===== config.mk =====
export PLATFORM = ihp-sg13g2
export DESIGN_NAME = spi_minion_ifc
export DESIGN_NICKNAME = d
export VERILOG_FILES = /design/src/rtl/spi_minion_pkg.sv /design/src/rtl/spi_sync_edge.sv /design/src/rtl/spi_minion_ifc.sv
export SDC_FILE = /design/constraint.sdc
export NUM_CORES = 1
export LEC_CHECK = 0
export BUFFER_PORTS_ARGS = -buffer_cell sg13g2_buf_1
export CAP_MARGIN = 10
export CORE_ASPECT_RATIO = 0.5
export CORE_MARGIN = 35
export CORE_UTILIZATION = 55
export CTS_CLUSTER_SIZE = 6
export DETAILED_ROUTE_END_ITERATION = 8
export GPL_TIMING_DRIVEN = 0
export PLACE_DENSITY = 0.86
export SKIP_LAST_GASP = 1
export SLEW_MARGIN = 20
export SYNTH_ARGS = -nofsm -noshare
export SYNTH_HDL_FRONTEND = slang
export SYNTH_SLANG_ARGS = --single-unit

===== constraint.sdc =====
create_clock -name clk -period 3.4 [get_ports clk]
set_clock_uncertainty 0.15 [all_clocks]
set_input_delay 0.85 -clock clk [delete_from_list [all_inputs] [get_ports clk]]
set_output_delay 0.85 -clock clk [all_outputs]
set_load 0.02 [all_outputs]

===== src/rtl/spi_minion_pkg.sv =====
// Shared constants and helpers for the SPI minion front end.
// A frame is {val, rdy/space, payload}, transmitted MSB first.
package spi_minion_pkg;

  localparam int NBITS_DEFAULT = 32;
  localparam int W_DEFAULT     = NBITS_DEFAULT + 2;
  localparam int VAL_BIT       = W_DEFAULT - 1;
  localparam int SPC_BIT       = W_DEFAULT - 2;

  // Holds 0..W+1 so that an over-long frame can be told apart from a full one.
  function automatic int cnt_width(input int w);
    return $clog2(w + 2);
  endfunction

  function automatic int val_bit(input int w);
    return w - 1;
  endfunction

  function automatic int spc_bit(input int w);
    return w - 2;
  endfunction

endpackage


===== src/rtl/spi_sync_edge.sv =====
// Two-flop synchronizer for an asynchronous pad input, with edge detection
// performed on the synchronized copy.
module spi_sync_edge #(
  parameter logic RST_VAL = 1'b0
) (
  input  logic clk,
  input  logic reset,
  input  logic d,
  output logic sync,
  output logic rise,
  output logic fall
);

  logic meta_q;
  logic sync_q;
  logic prev_q;

  // NOTE: sequential state uses non-blocking assignments so every flop samples pre-edge values.
  always_ff @(posedge clk or posedge reset) begin
    if (reset) begin
      meta_q <= RST_VAL;
      sync_q <= RST_VAL;
      prev_q <= RST_VAL;
    end else begin
      meta_q <= d;
      sync_q <= meta_q;
      prev_q <= sync_q;
    end
  end

  assign sync = sync_q;
  assign rise = sync_q & ~prev_q;
  assign fall = ~sync_q & prev_q;

endmodule


===== src/rtl/spi_minion_ifc.sv =====
// SPI minion front end: deserializes cs-framed mode-0 transfers into a val/rdy
// receive stream and shifts the adapter's send message out on miso.
module spi_minion_ifc
  import spi_minion_pkg::*;
#(
  parameter int NBITS = NBITS_DEFAULT
) (
  input  logic             clk,
  input  logic             reset,
  input  logic             cs,
  input  logic             sclk,
  input  logic             mosi,
  output logic             miso,
  output logic [NBITS-1:0] recv_msg,
  output logic             recv_val,
  input  logic             recv_rdy,
  input  logic [NBITS-1:0] send_msg,
  input  logic             send_val,
  output logic             send_rdy,
  output logic             parity,
  output logic             frame_err
);

  localparam int W  = NBITS + 2;
  localparam int CW = cnt_width(W);
  localparam int VB = val_bit(W);
  localparam int SB = spc_bit(W);

  localparam logic [CW-1:0] CNT_FULL = CW'(W);
  localparam logic [CW-1:0] CNT_SAT  = CW'(W + 1);

  logic cs_s, cs_rise, cs_fall;
  logic sclk_s, sclk_rise, sclk_fall;
  logic mosi_s, mosi_rise, mosi_fall;

  logic [W-1:0]  shreg;
  logic [CW-1:0] cnt;
  logic          adv_val;
  logic          adv_spc;

  spi_sync_edge #(.RST_VAL(1'b1)) u_cs_sync (
    .clk(clk), .reset(reset), .d(cs),
    .sync(cs_s), .rise(cs_rise), .fall(cs_fall)
  );

  spi_sync_edge #(.RST_VAL(1'b0)) u_sclk_sync (
    .clk(clk), .reset(reset), .d(sclk),
    .sync(sclk_s), .rise(sclk_rise), .fall(sclk_fall)
  );

  spi_sync_edge #(.RST_VAL(1'b0)) u_mosi_sync (
    .clk(clk), .reset(reset), .d(mosi),
    .sync(mosi_s), .rise(mosi_rise), .fall(mosi_fall)
  );

  logic unused_edges;
  assign unused_edges = ^{sclk_s, sclk_fall, mosi_rise, mosi_fall};

  always_ff @(posedge clk or posedge reset) begin
    if (reset) begin
      shreg     <= '0;
      cnt       <= '0;
      adv_val   <= 1'b0;
      adv_spc   <= 1'b0;
      recv_msg  <= '0;
      recv_val  <= 1'b0;
      parity    <= 1'b0;
      send_rdy  <= 1'b0;
      frame_err <= 1'b0;
    end else begin
      // NOTE: pulse outputs default low every cycle and are raised only by the frame-end event.
      send_rdy  <= 1'b0;
      frame_err <= 1'b0;

      if (recv_val && recv_rdy) begin
        recv_val <= 1'b0;
      end

      // Shifting is gated by the synchronized cs, so a cs rise in the same
      // cycle as an sclk rise drops that sclk rise.
      if (cs_fall) begin
        shreg   <= {send_val, ~recv_val, send_msg};
        cnt     <= '0;
        adv_val <= send_val;
        adv_spc <= ~recv_val;
      end else if (sclk_rise && !cs_s) begin
        shreg <= {shreg[W-2:0], mosi_s};
        if (cnt != CNT_SAT) begin
          cnt <= cnt + 1'b1;
        end
      end

      // The receive load needs adv_spc, i.e. recv_val was low at frame start,
      // so it never collides with the consumer's clear above.
      if (cs_rise) begin
        if (cnt == CNT_FULL) begin
          if (shreg[VB] && adv_spc) begin
            recv_msg <= shreg[NBITS-1:0];
            recv_val <= 1'b1;
            parity   <= ^shreg[NBITS-1:0];
          end
          if (shreg[SB] && adv_val) begin
            send_rdy <= 1'b1;
          end
        end else begin
          frame_err <= 1'b1;
        end
      end
    end
  end

  assign miso = ~cs_s & shreg[W-1];

endmodule


Word level (Yosys, flattened, before mapping)
Cells that the tools add are included.
Storage, ports and cells
  bits in registers: 86
  bits in latches: 0
  RAM bits: 0
  memory bits (read-only): 0
  output and inout port bits: 37
  logic and storage cells: 52
  memories kept: 0
Cells by class
  add/sub/neg operators: 1
  $mul: 0
  div/mod/pow operators: 0
  $lt $le $gt $ge: 0
  equality and inequality tests: 2
  shifts and indexed selects: 0
  muxes and demuxes: 14
  bitwise logic cells: 8
  reductions and logical operators: 10
Operator list (number)
  $mux W34: 2
  $reduce_xor A32 Y1: 1
  $mux W6: 3
  $mux W1: 9
  $add A6 B1 Y6 const B: 1
  $eq A6 B6 Y1 const B: 1
  $ne A6 B6 Y1 const B: 1
  $and A1 B1 Y1: 4
  $logic_and A1 B1 Y1: 4
  $not A1 Y1: 4
  $reduce_bool A2 Y1: 2
  $reduce_and A3 Y1: 1
  $reduce_and A2 Y1: 1
  $logic_not A1 Y1: 1

Logic depth before layout (Yosys ltp)
Gate-level depths: netlist of the first run.
  depth in word-level cells: 5
  depth in mapped cells: 8
  depth with buffers taken out: 6

Modules after synthesis
Synthesis of the first run repeated with hierarchy kept, for this count alone.
Second synthesis, totals
  cell total of the unflattened synthesis: 357
  area, all modules: 7214.1 µm²
Modules (own cells, without submodules)
  spi_minion_ifc: times used 1, cells an instance 337, area an instance 6684.2 µm², seq. area each 3821.1 µm²
  spi_sync_edge (u_mosi_sync ...): times used 2, cells an instance 6, area an instance 170.6 µm², seq. area each 147.0 µm²
  spi_sync_edge (u_cs_sync): times used 1, cells an instance 8, area an instance 188.7 µm², seq. area each 147.0 µm²

Worst setup path after synthesis of the first run
Ideal clock, no wire load.
  path type: reg-to-output
  from: register u_cs_sync.sync_q, in the netlist u_cs_sync.sync
  to: output port miso
  arrival time: 0.346 ns
  slack: 2.054 ns
  cell stages (with the launch flop): 2
  path buffers: 0
  path through: dfrbpq_1 and2_1
On the way
  longest elaborated chain between the ends: 2
Ends and longest elaborated chain
  start, declared: line spi_sync_edge.sv:15  | logic sync_q;
  start signal, assigned: line spi_sync_edge.sv:26  | sync_q <= meta_q;
  $not A1 Y1: line spi_minion_ifc.sv:112  | assign miso = ~cs_s & shreg[W-1];
  $and A1 B1 Y1: line spi_minion_ifc.sv:112
  end, declared: line spi_minion_ifc.sv:13  | output logic miso,
No other way between the ends.

Final worst setup path of the first run
Ends and elaborated chain as after synthesis.

==> results of run 1 <==
[final timing paths]
| path | slack (ns) | endpoint |
|---|---|---|
| hold / removal | 0.04 | u_cs_sync.sync |
| max in group asynchronous | 1.79 | shreg[31] |
| setup / recovery | 1.65 | miso |
| setup reg to reg | 1.74 | recv_msg[24] |
| hold reg to reg | 0.04 | u_cs_sync.sync |
| min in group asynchronous | 0.89 | u_sclk_sync.sync |
[state kept, by name, indices dropped and copies added, names as in the netlist]
register            count
shreg                  34
u_mosi_sync.meta_q      1
frame_err               1
recv_val                1
u_cs_sync.meta_q        1
u_cs_sync.prev_q        1
u_mosi_sync.sync        1
u_sclk_sync.prev_q      1
adv_spc                 1
recv_msg               32
u_cs_sync.sync          1
parity                  1
u_sclk_sync.sync        1
send_rdy                1
cnt                     6
u_sclk_sync.meta_q      1
adv_val                 1
[logic make-up (layout without fill, tap and decap cells)]
logic type,count (synthesis),in the layout
DFF,86,86
AOI/OAI and AO/OA,75,75
buffers and inverters,56,188
muxes,34,34
xor gates and xnor gates,33,33
and+or+nand+nor,33,33
[per-stage QoR]
step,setup WS [ns],power [mW]
2_1_floorplan,0.704,1.67
3_3_place_gp,0.140,1.72
3_5_place_dp,1.49,1.74
4_1_cts,1.63,2.78
5_1_grt,1.60,2.85
6_report,1.65,2.78
[worst reg2reg max path, stage delays in order (launching register included)]
cell and delay (ns):
dfrbpq_1 0.21, nor4_2 0.20, nand2_2 0.13, nor4_2 0.17, buf_8 0.15, buf_16 0.09
buf_1 0.23, mux2_1 0.23
[area by class of cell]
class	instances	area, sq um	area share (%)
sequential	86	4210	50.0
multi-input combinational	175	2170	25.8
buffer	17	258	3.06
clock buffer	17	749	8.90
clock inverter	10	54.4	0.646
timing repair buffer	105	762	9.05
inverter	39	212	2.52
[power by group]
part | switching [mW] | internal [mW]
registers | 0.0482 | 1.44
clock network | 0.322 | 0.712
logic | 0.135 | 0.119
total | 0.505 | 2.27
[layout by cell type (no fill, tap or decap), types with 9 or more instances in the layout]
| master | n |
|---|---|
| buf_1 | 116 |
| dfrbpq_1 | 86 |
| inv_1 | 49 |
| o21ai_1 | 37 |
| a22oi_1 | 32 |
| mux2_1 | 29 |
| xnor2_1 | 28 |
| buf_16 | 19 |
| nor2_1 | 9 |
[per-layer routing]
layer | up-vias | wire length, um | GRT usage, %
Metal1 | 1410 | - | -
Metal4 | 0 | 477 | 0.116
Metal2 | 1269 | 8430 | 15.5
Metal3 | 92 | 5460 | 7.94
Metal5 | - | 0 | 0
==> results.json, run 1 <==
{
  "status": "finished, violations left",
  "violations": "max-fanout violations",
  "die_w_um": 228,
  "grtUsageTotal_pct": 5.66,
  "holdWs_ns": 0.0420,
  "cp.required_ns": 2.40,
  "dp.final_hpwl_um": 10900,
  "drv_fanout": 1,
  "die_h_um": 149,
  "numCtsBuffers": 17,
  "drv_slew": 0,
  "synth-simple-area-share_pct": 4.63,
  "io_buffers": 75,
  "drive_gt1_share_pct": 7.13,
  "path_delay_family": "flip-flops",
  "period_share_pct": 51.4,
  "stdcell_count": 449,
  "worstSetupEndpointType": "primary output",
  "clkLatencyLatePin_ns": 0.30,
  "power_density_nw_per_um2": 330,
  "min_path_type": "reg -> reg",
  "io_pins": 76,
  "ctsHoldBuffers": 0,
  "tapCellCount": 0,
  "nNetsFinal": 480,
  "wl_per_cell_um": 32.0,
  "cts.sinks": 86,
  "cts_tree": "done",
  "postCtsSetupRepairBufs": 0,
  "synth_compound_area_share_pct": 10.9,
  "gr-total-overflow": 0,
  "initial_utilization_pct": 57.6,
  "synth_area_leaders": "dfrbpq_1 61%, mux2_1 7.7%, xnor2_1 5.9%",
  "ant_nets": 0,
  "synth_seq_area_share_pct": 61.5,
  "hold_viol_final": 0,
  "synth_xor_area_share_pct": 6.99,
  "grt_pass1_vias": 2816,
  "synth_comb_area_leader": "compound AO/OA/AOI/OAI gates",
  "slowest_stage": "dfrbpq_1",
  "setup_viol": 0,
  "maxCapViolCount": 0,
  "drc_errors": 0,
  "grt_max_degree": 17,
  "worst_hold_startpoint": "u_cs_sync.meta_q",
  "synthCells": 317,
  "synth_most_common_cell": "dfrbpq_1",
  "drt_first_pass_iters": 4,
  "relSlewSlack_pct": 87.2,
  "routabilityCongestion": 0.500,
  "fin_util_pct": 70.7,
  "yosysWarnings": 1,
  "setup_tns_ns": 0,
  "whs_path_depth": 0,
  "dpl_cell_area_sq_um": 7620,
  "antenna_cells": 0,
  "syn_area_per_cell_sq_um": 21.6,
  "vias": 2771,
  "fin_crit_ns": 1.75,
  "core_sq_um": 11900,
  "synth.mux.area_fraction_pct": 9.13,
  "timing.rr.start": "cnt[2]",
  "h-tree-depth": 4,
  "yosysTopAreaCellShare_pct": 61.5,
  "yosys_register_bits": 86,
  "worstSetupPathDepth": 2,
  "antenna_found_initial": 0,
  "crit_path_cell_trace": "and2_1 -> buf_1",
  "crit_path_max_incr_delay_ns": 0.23,
  "synth_ff_type": "dfrbpq_1",
  "drt_iter0_drc": 235,
  "cp-start-kind": "flop",
  "synthesis.nets": 356,
  "p_leak_nw": 292,
  "clk_pin_slew_worst_paths_ns": 0.03,
  "tightest_slew_ns": 0.321,
  "synthTopCellsByCount": "86 x dfrbpq_1, 39 x inv_1, 37 x o21ai_1, 32 x a22oi_1, 29 x mux2_1",
  "netlist_area_sq_um": 6850,
  "fmax_ghz": 0.572,
  "vdd_drop_max_mv": 14.8,
  "die_area_sq_um": 33900,
  "core.rowCount": 20,
  "rsz0062_at_grt": "no",
  "startpoint": "u_cs_sync.sync",
  "cts_root_buf": "buf_8",
  "clk_path_buf_depth": 2,
  "fillers": 470,
  "r2r_cells": 7,
  "vias_per_cell": 6.17,
  "placed_cells": 422,
  "cp.buffers_inverters": 1,
  "crit_type": "reg -> out",
  "area_growth_pct": 22.8,
  "worst_ep_arrival_time_ns": 0.75,
  "routed_wirelength_um": 14400,
  "cts_resized": 0,
  "synth_largest_area_cell": "dfrbpq_1",
  "grt_pass1_wl_um": 21200,
  "final_cell_area_sq_um": 8420,
  "synth_cell_types": 26,
  "crit_fanout": 7
}
Note: power is estimated with default switching activity, not from simulation.
==> run 2: changes to the inputs <==
--- a/config.mk
+++ b/config.mk
@@ -5,6 +5,7 @@
 export SDC_FILE = /design/constraint.sdc
 export NUM_CORES = 1
 export LEC_CHECK = 0
+export ABC_AREA = 1
 export BUFFER_PORTS_ARGS = -buffer_cell sg13g2_buf_1
 export CAP_MARGIN = 10
 export CORE_ASPECT_RATIO = 0.5
==> constraint.sdc (replaced) <==
create_clock -name clk -period 1.7 [get_ports clk]
set_clock_uncertainty 0.15 [all_clocks]
set_input_delay 0.425 -clock clk [delete_from_list [all_inputs] [get_ports clk]]
set_output_delay 0.425 -clock clk [all_outputs]
set_load 0.02 [all_outputs]
==> results.json, run 2 <==
{
  "largest_reg_flops": 34,
  "grt_max_degree": 17,
  "clk_pin_slew_worst_paths_ns": 0.03,
  "antenna_found_initial": 0,
  "clk_path_buf_depth": 2,
  "core_sq_um": 12000,
  "final_common_cell": "buf_1",
  "synth_most_common_cell": "dfrbpq_1",
  "io_buffers": 75,
  "share_clk_of_total_power_pct": 36.0,
  "status": "finished, violations left",
  "final_cell_mix": "117 x buf_1, 86 x dfrbpq_1, 68 x nand2_1",
  "cts_tree": "done",
  "crit_path_cell_trace": "inv_2 -> nor4_2 -> nand3_1 -> nor3_2 -> nand2_2 -> buf_4 -> buf_4 -> buf_8 -> buf_4 -> o21ai_1",
  "antenna_cells": 0,
  "cp.buffers_inverters": 5,
  "nNetsFinal": 559,
  "dp.final_hpwl_um": 11900,
  "vias_per_cell": 6.11,
  "syn_area_per_cell_sq_um": 18.0,
  "synth_largest_area_cell": "dfrbpq_1",
  "tightest_slew_ns": 0.248,
  "metal2_length_um": 8520,
  "drv_slew": 0,
  "clkLatencyLatePin_ns": 0.30,
  "hold_viol_final": 0,
  "top_layer": "Metal4",
  "min_path_type": "reg -> reg",
  "metal3_length_um": 6810,
  "tapCellCount": 0,
  "die_h_um": 150,
  "cts_root_buf": "buf_8",
  "die_area_sq_um": 34500,
  "numCtsBuffers": 17,
  "post-place-ws_ns": -0.0604,
  "synthesis.nets": 430,
  "ant_nets": 0,
  "stdcell_count": 528,
  "h-tree-depth": 4,
  "yosys_register_bits": 86,
  "synth_area_leaders": "dfrbpq_1 60%, o21ai_1 8.4%, nand2_1 7.0%",
  "grt_pass1_wl_um": 23700,
  "slowest_stage": "dfrbpq_1",
  "crit_fanout": 8,
  "yosysWarnings": 1,
  "crit_path_max_incr_delay_ns": 0.19,
  "worstSetupPathDepth": 10,
  "worst_ep_arrival_time_ns": 1.63,
  "io_pins": 76,
  "startpoint": "cnt[5]",
  "fin_util_pct": 72.0,
  "p_leak_nw": 279,
  "drt_first_pass_iters": 4,
  "violations": "max-fanout violations",
  "vdd_drop_max_mv": 17.0,
  "synth_seq_area_share_pct": 60.0,
  "largest_register": "shreg",
  "seq_power_share_pct": 52.3,
  "grtUsageTotal_pct": 6.21,
  "drive_gt1_share_pct": 6.82,
  "synth_cell_types": 25,
  "rrSetupSlack_ns": 0.08,
  "crit_type": "reg -> reg",
  "power.switching_mw": 1.13,
  "crit_path_frequent_cell": "buf_4",
  "setup_viol": 0,
  "worstSetupEndpointType": "flop",
  "cp.required_ns": 1.70,
  "die_w_um": 230,
  "synthTopCellsByCount": "86 x dfrbpq_1, 68 x nand2_1, 65 x o21ai_1, 51 x inv_1, 31 x a22oi_1",
  "routed_wirelength_um": 16200,
  "drt_iter0_drc": 332,
  "synthCells": 391,
  "core.rowCount": 20,
  "fmax_ghz": 0.615,
  "dr_wl_metal4_um": 846,
  "yosysTopAreaCellShare_pct": 60.0,
  "ctsHoldBuffers": 0,
  "rr_endpoint": "recv_msg[0]",
  "maxCapViolCount": 0,
  "cp-start-kind": "flop",
  "wl_per_cell_um": 30.6,
  "crit_path_end": "recv_msg[0]",
  "r2r_cells": 10,
  "grt_pass1_vias": 3236,
  "power_density_nw_per_um2": 664,
  "cts.sinks": 86,
  "area_growth_pct": 23.4,
  "reg_top3": "shreg x34, recv_msg x32, cnt x6",
  "vias": 3224,
  "drv_fanout": 1,
  "drc_errors": 0,
  "initial_utilization_pct": 58.3,
  "routabilityCongestion": 0.499,
  "finalWorstSetupSlack_ns": 0.0753,
  "relSlewSlack_pct": 90.1,
  "gr-total-overflow": 0,
  "timing.rr.start": "cnt[5]",
  "period_share_pct": 95.6,
  "path_delay_family": "simple AND/OR/NAND/NOR gates",
  "p_comb_share_pct": 11.7,
  "placed_cells": 499,
  "holdWs_ns": 0.0421,
  "switching_share_pct": 19.7,
  "fin_crit_ns": 1.62,
  "netlist_area_sq_um": 7030,
  "power.internal_mw": 4.62,
  "synth_ff_type": "dfrbpq_1"
}
==> run 2: cell count changes after synthesis, sizes merged, moves of 2 or more <==
cell	previous run	this run
nand2b	3	0
nand2	6	69
nand3	0	4
xor2	5	10
o21ai	37	65
inv	39	52
mux2	34	2
nor3	2	5
nand3b	0	2
nor2b	5	0
==> run 2: worst min-delay path by stage <==
stage                                  start                  to  slack, ns  cells after the start
after global routing                    sclk  u_sclk_sync.meta_q       0.04                      1
after global placement    u_mosi_sync.meta_q    u_mosi_sync.sync       0.03                      0
after detailed placement    u_cs_sync.meta_q      u_cs_sync.sync       0.04                      0
final                       u_cs_sync.meta_q      u_cs_sync.sync       0.04                      0
after CTS                   u_cs_sync.meta_q      u_cs_sync.sync       0.04                      0
after floorplan             u_cs_sync.meta_q      u_cs_sync.sync       0.03                      0
==> run 2: power groups by stage <==
stage | clock [mW] | sequential [mW] | combinational [mW]
floorplan | 0 | 3.00 | 0.509
global placement | 0 | 3.02 | 0.613
detailed placement | 0 | 3.03 | 0.655
CTS | 2.08 | 3.00 | 0.667
global route | 2.16 | 3.02 | 0.743
finish | 2.07 | 3.01 | 0.671
==> run 2: cell families (layout without fill, tap and decap cells) <==
kind of cell	Yosys count	in the layout	share of synthesized area, %
and+or+nand+nor	94	94	10.9
xor gates and xnor gates	38	38	7.85
AOI/OAI and AO/OA	101	101	13.9
buffers and inverters	70	207	6.84
DFF	86	86	60.0
muxes	2	2	0.516
==> run 2: timing repair <==
action                                  CTS  global route
gates resized for setup                   3             8
endpoints found under the setup margin   24            25
setup buffers                             0             2
pin swaps                                 1             6
==> run 2: worst reg2reg max path, stage delays in order (launching register included) <==
cell and delay, ns:
dfrbpq_1 0.19, inv_2 0.06, nor4_2 0.16, nand3_1 0.16, nor3_2 0.15, nand2_2 0.08
buf_4 0.10, buf_4 0.11, buf_8 0.09, buf_4 0.09, o21ai_1 0.12
==> run 2: cell type report <==
class | count | area [sq um]
Clock buffer | 17 | 749
Buffer | 18 | 196
Fill cell | 496 | 3380
Clock inverter | 10 | 54.4
Inverter | 52 | 288
Multi-Input combinational cell | 235 | 2330
Sequential cell | 86 | 4210
Timing Repair Buffer | 110 | 835
==> run 2: per-stage QoR <==
| step | total power, mW | area (sq um) | TNS, ns |
|---|---|---|---|
| after floorplan | 3.51 | 7030 | 0 |
| after global placement | 3.64 | 7570 | -14.70 |
| after detailed placement | 3.68 | 7810 | -0.865 |
| after CTS | 5.75 | 8620 | -0.0105 |
| after global routing | 5.92 | 8670 | -0.0267 |
| final | 5.75 | 8670 | 0 |
==> run 2: layer usage <==
metal   vias up  GRT usage (%)
Metal5        -              0
Metal2     1464           16.0
Metal3      132           9.46
Metal4        0          0.140
Metal1     1628              -
==> run 3: changes to the inputs <==
--- a/config.mk
+++ b/config.mk
@@ -5,18 +5,20 @@
 export SDC_FILE = /design/constraint.sdc
 export NUM_CORES = 1
 export LEC_CHECK = 0
-export ABC_AREA = 1
+export ABC_AREA = 0
 export BUFFER_PORTS_ARGS = -buffer_cell sg13g2_buf_1
 export CAP_MARGIN = 10
+export CELL_PAD_IN_SITES_DETAIL_PLACEMENT = 0
+export CELL_PAD_IN_SITES_GLOBAL_PLACEMENT = 1
 export CORE_ASPECT_RATIO = 0.5
 export CORE_MARGIN = 35
-export CORE_UTILIZATION = 55
+export CORE_UTILIZATION = 46
 export CTS_CLUSTER_SIZE = 6
 export DETAILED_ROUTE_END_ITERATION = 8
 export GPL_TIMING_DRIVEN = 0
-export PLACE_DENSITY = 0.86
+export PLACE_DENSITY = 0.87
 export SKIP_LAST_GASP = 1
-export SLEW_MARGIN = 20
+export SLEW_MARGIN = 40
 export SYNTH_ARGS = -nofsm -noshare
 export SYNTH_HDL_FRONTEND = slang
 export SYNTH_SLANG_ARGS = --single-unit
==> results.json, run 3 (synthesis results as in run 1) <==
{
  "vdd_drop_max_mv": 11.4,
  "fillers": 734,
  "cts.sinks": 86,
  "grtUsageTotal_pct": 4.81,
  "clk_path_buf_depth": 2,
  "nNetsFinal": 479,
  "metal2_length_um": 8100,
  "multi_input_area_sq_um": 2170,
  "power.internal_mw": 4.54,
  "gr-total-overflow": 0,
  "initial_utilization_pct": 47.8,
  "drc_errors": 0,
  "violations": "max-fanout violations",
  "clk_pin_slew_worst_paths_ns": 0.03,
  "share_clk_of_total_power_pct": 37.4,
  "cts_resized": 0,
  "tapCellCount": 0,
  "largest_reg_flops": 34,
  "final_common_cell": "buf_1",
  "setup_viol": 0,
  "ctsHoldBuffers": 0,
  "setup_tns_ns": 0,
  "period_share_pct": 90.4,
  "vias_per_cell": 5.85,
  "antenna_cells": 0,
  "power_density_nw_per_um2": 654,
  "maxCapViolCount": 0,
  "p_leak_nw": 429,
  "grtUsagemetal2_pct": 13.3,
  "rsz0062_at_grt": "no",
  "io_pins": 76,
  "die_area_sq_um": 37900,
  "status": "finished, violations left",
  "antenna_found_initial": 0,
  "cts_root_buf": "buf_8",
  "drt_first_pass_iters": 4,
  "p_comb_share_pct": 8.6,
  "routed_wirelength_um": 13500,
  "numCtsBuffers": 17,
  "drv_fanout": 1,
  "grt_pass1_wl_um": 20000,
  "cp-start-kind": "flop",
  "seq_power_share_pct": 53.9,
  "core.rowCount": 22,
  "vias": 2619,
  "clkLatencyLatePin_ns": 0.29,
  "io_buffers": 75,
  "ant_nets": 0,
  "fmax_ghz": 0.651,
  "use_metal4_pct": 0,
  "wl_per_cell_um": 30.2,
  "die_h_um": 156,
  "ff_latch_area_sq_um": 4210,
  "grt_pass1_vias": 2796,
  "reg_top3": "shreg x34, recv_msg x32, cnt x6",
  "routabilityCongestion": 0.480,
  "hold_viol_final": 0,
  "crit_type": "reg -> reg",
  "cp.required_ns": 1.72,
  "min_path_type": "reg -> reg",
  "metal3_length_um": 5180,
  "fin_crit_ns": 1.54,
  "drive_gt1_share_pct": 8.04,
  "area_growth_pct": 22.8,
  "switching_share_pct": 17.5,
  "h-tree-depth": 4,
  "worst_ep_arrival_time_ns": 1.56,
  "drt_iter0_drc": 154,
  "postCtsSetupRepairBufs": 0,
  "cts_tree": "done",
  "die_w_um": 243,
  "tightest_slew_ns": 0.337,
  "relSlewSlack_pct": 86.6,
  "gr-usage-metal3_pct": 6.65,
  "fin_util_pct": 58.8,
  "crit_fanout": 8,
  "top_usage_layer": "Metal2",
  "core_sq_um": 14300,
  "drv_slew": 0,
  "worstSetupEndpointType": "flop",
  "power_mw": 5.51,
  "final_cell_mix": "112 x buf_1, 86 x dfrbpq_1, 48 x inv_1",
  "power.switching_mw": 0.965,
  "dr_wl_metal4_um": 246,
  "holdWs_ns": 0.0409,
  "largest_register": "shreg",
  "dp.final_hpwl_um": 10600,
  "grt_max_degree": 17
}
==> run 3: cell count changes in the layout (fill, tap and decap cells not counted), moves of 3 or more <==
cell,before,now
buf_1,117,112
buf_4,7,0
nor2b_1,0,5
inv_1,59,48
nand2_1,68,5
xor2_1,10,5
nand2b_1,0,3
mux2_2,0,5
buf_2,1,5
buf_16,16,19
o21ai_1,65,37
nand3_1,4,0
mux2_1,2,29
==> run 3: routing by layer <==
metal   up-vias  part of all wire, %
Metal2     1165                   60
Metal5        -                    0
Metal4        0                  1.8
Metal1     1404                    -
Metal3       50                   38
==> run 3: worst max-delay path, stage by stage (launching register included) <==
cell	delay [ns]
dfrbpq_1	0.18
nor2b_1	0.15
and3_1	0.15
buf_2	0.08
buf_1	0.18
buf_2	0.14
buf_1	0.18
nand4_1	0.15
nand2_1	0.05
==> run 3: power by group through the flow <==
stage | Combinational (mW) | Sequential [mW] | Clock (mW)
2_1_floorplan | 0.376 | 2.97 | 0
3_3_place_gp | 0.453 | 2.99 | 0
3_5_place_dp | 0.474 | 2.99 | 0
4_1_cts | 0.481 | 2.97 | 2.08
5_1_grt | 0.528 | 2.98 | 2.16
6_report | 0.474 | 2.97 | 2.06
==> run 3: final timing paths <==
check,from,endpoint,slack [ns],cells past startpoint
setup / recovery,u_sclk_sync.sync,cnt[5],0.16,8
hold / removal,u_mosi_sync.meta_q,u_mosi_sync.sync,0.04,0
setup reg to reg,u_sclk_sync.sync,cnt[5],0.16,8
hold reg to reg,u_mosi_sync.meta_q,u_mosi_sync.sync,0.04,0
max in group asynchronous,reset,cnt[5],0.50,5
min in group asynchronous,reset,recv_val,0.39,3
==> run 3: area by class of cell <==
type	instances	share of cell area, %
Timing Repair Buffer	104	9.03
Clock inverter	10	0.646
Sequential cell	86	50.0
Multi-Input combinational cell	175	25.8
Buffer	17	3.06
Inverter	39	2.54
Clock buffer	17	8.90
==> run 3: stage by stage <==
step	cells	cell area [sq um]	setup WS [ns]
2_1_floorplan	317	6860	0.167
6_report	448	8420	0.163
5_1_grt	448	8420	0.0148
3_5_place_dp	421	7610	0.0621
3_3_place_gp	392	7400	-0.204
4_1_cts	448	8420	0.0333
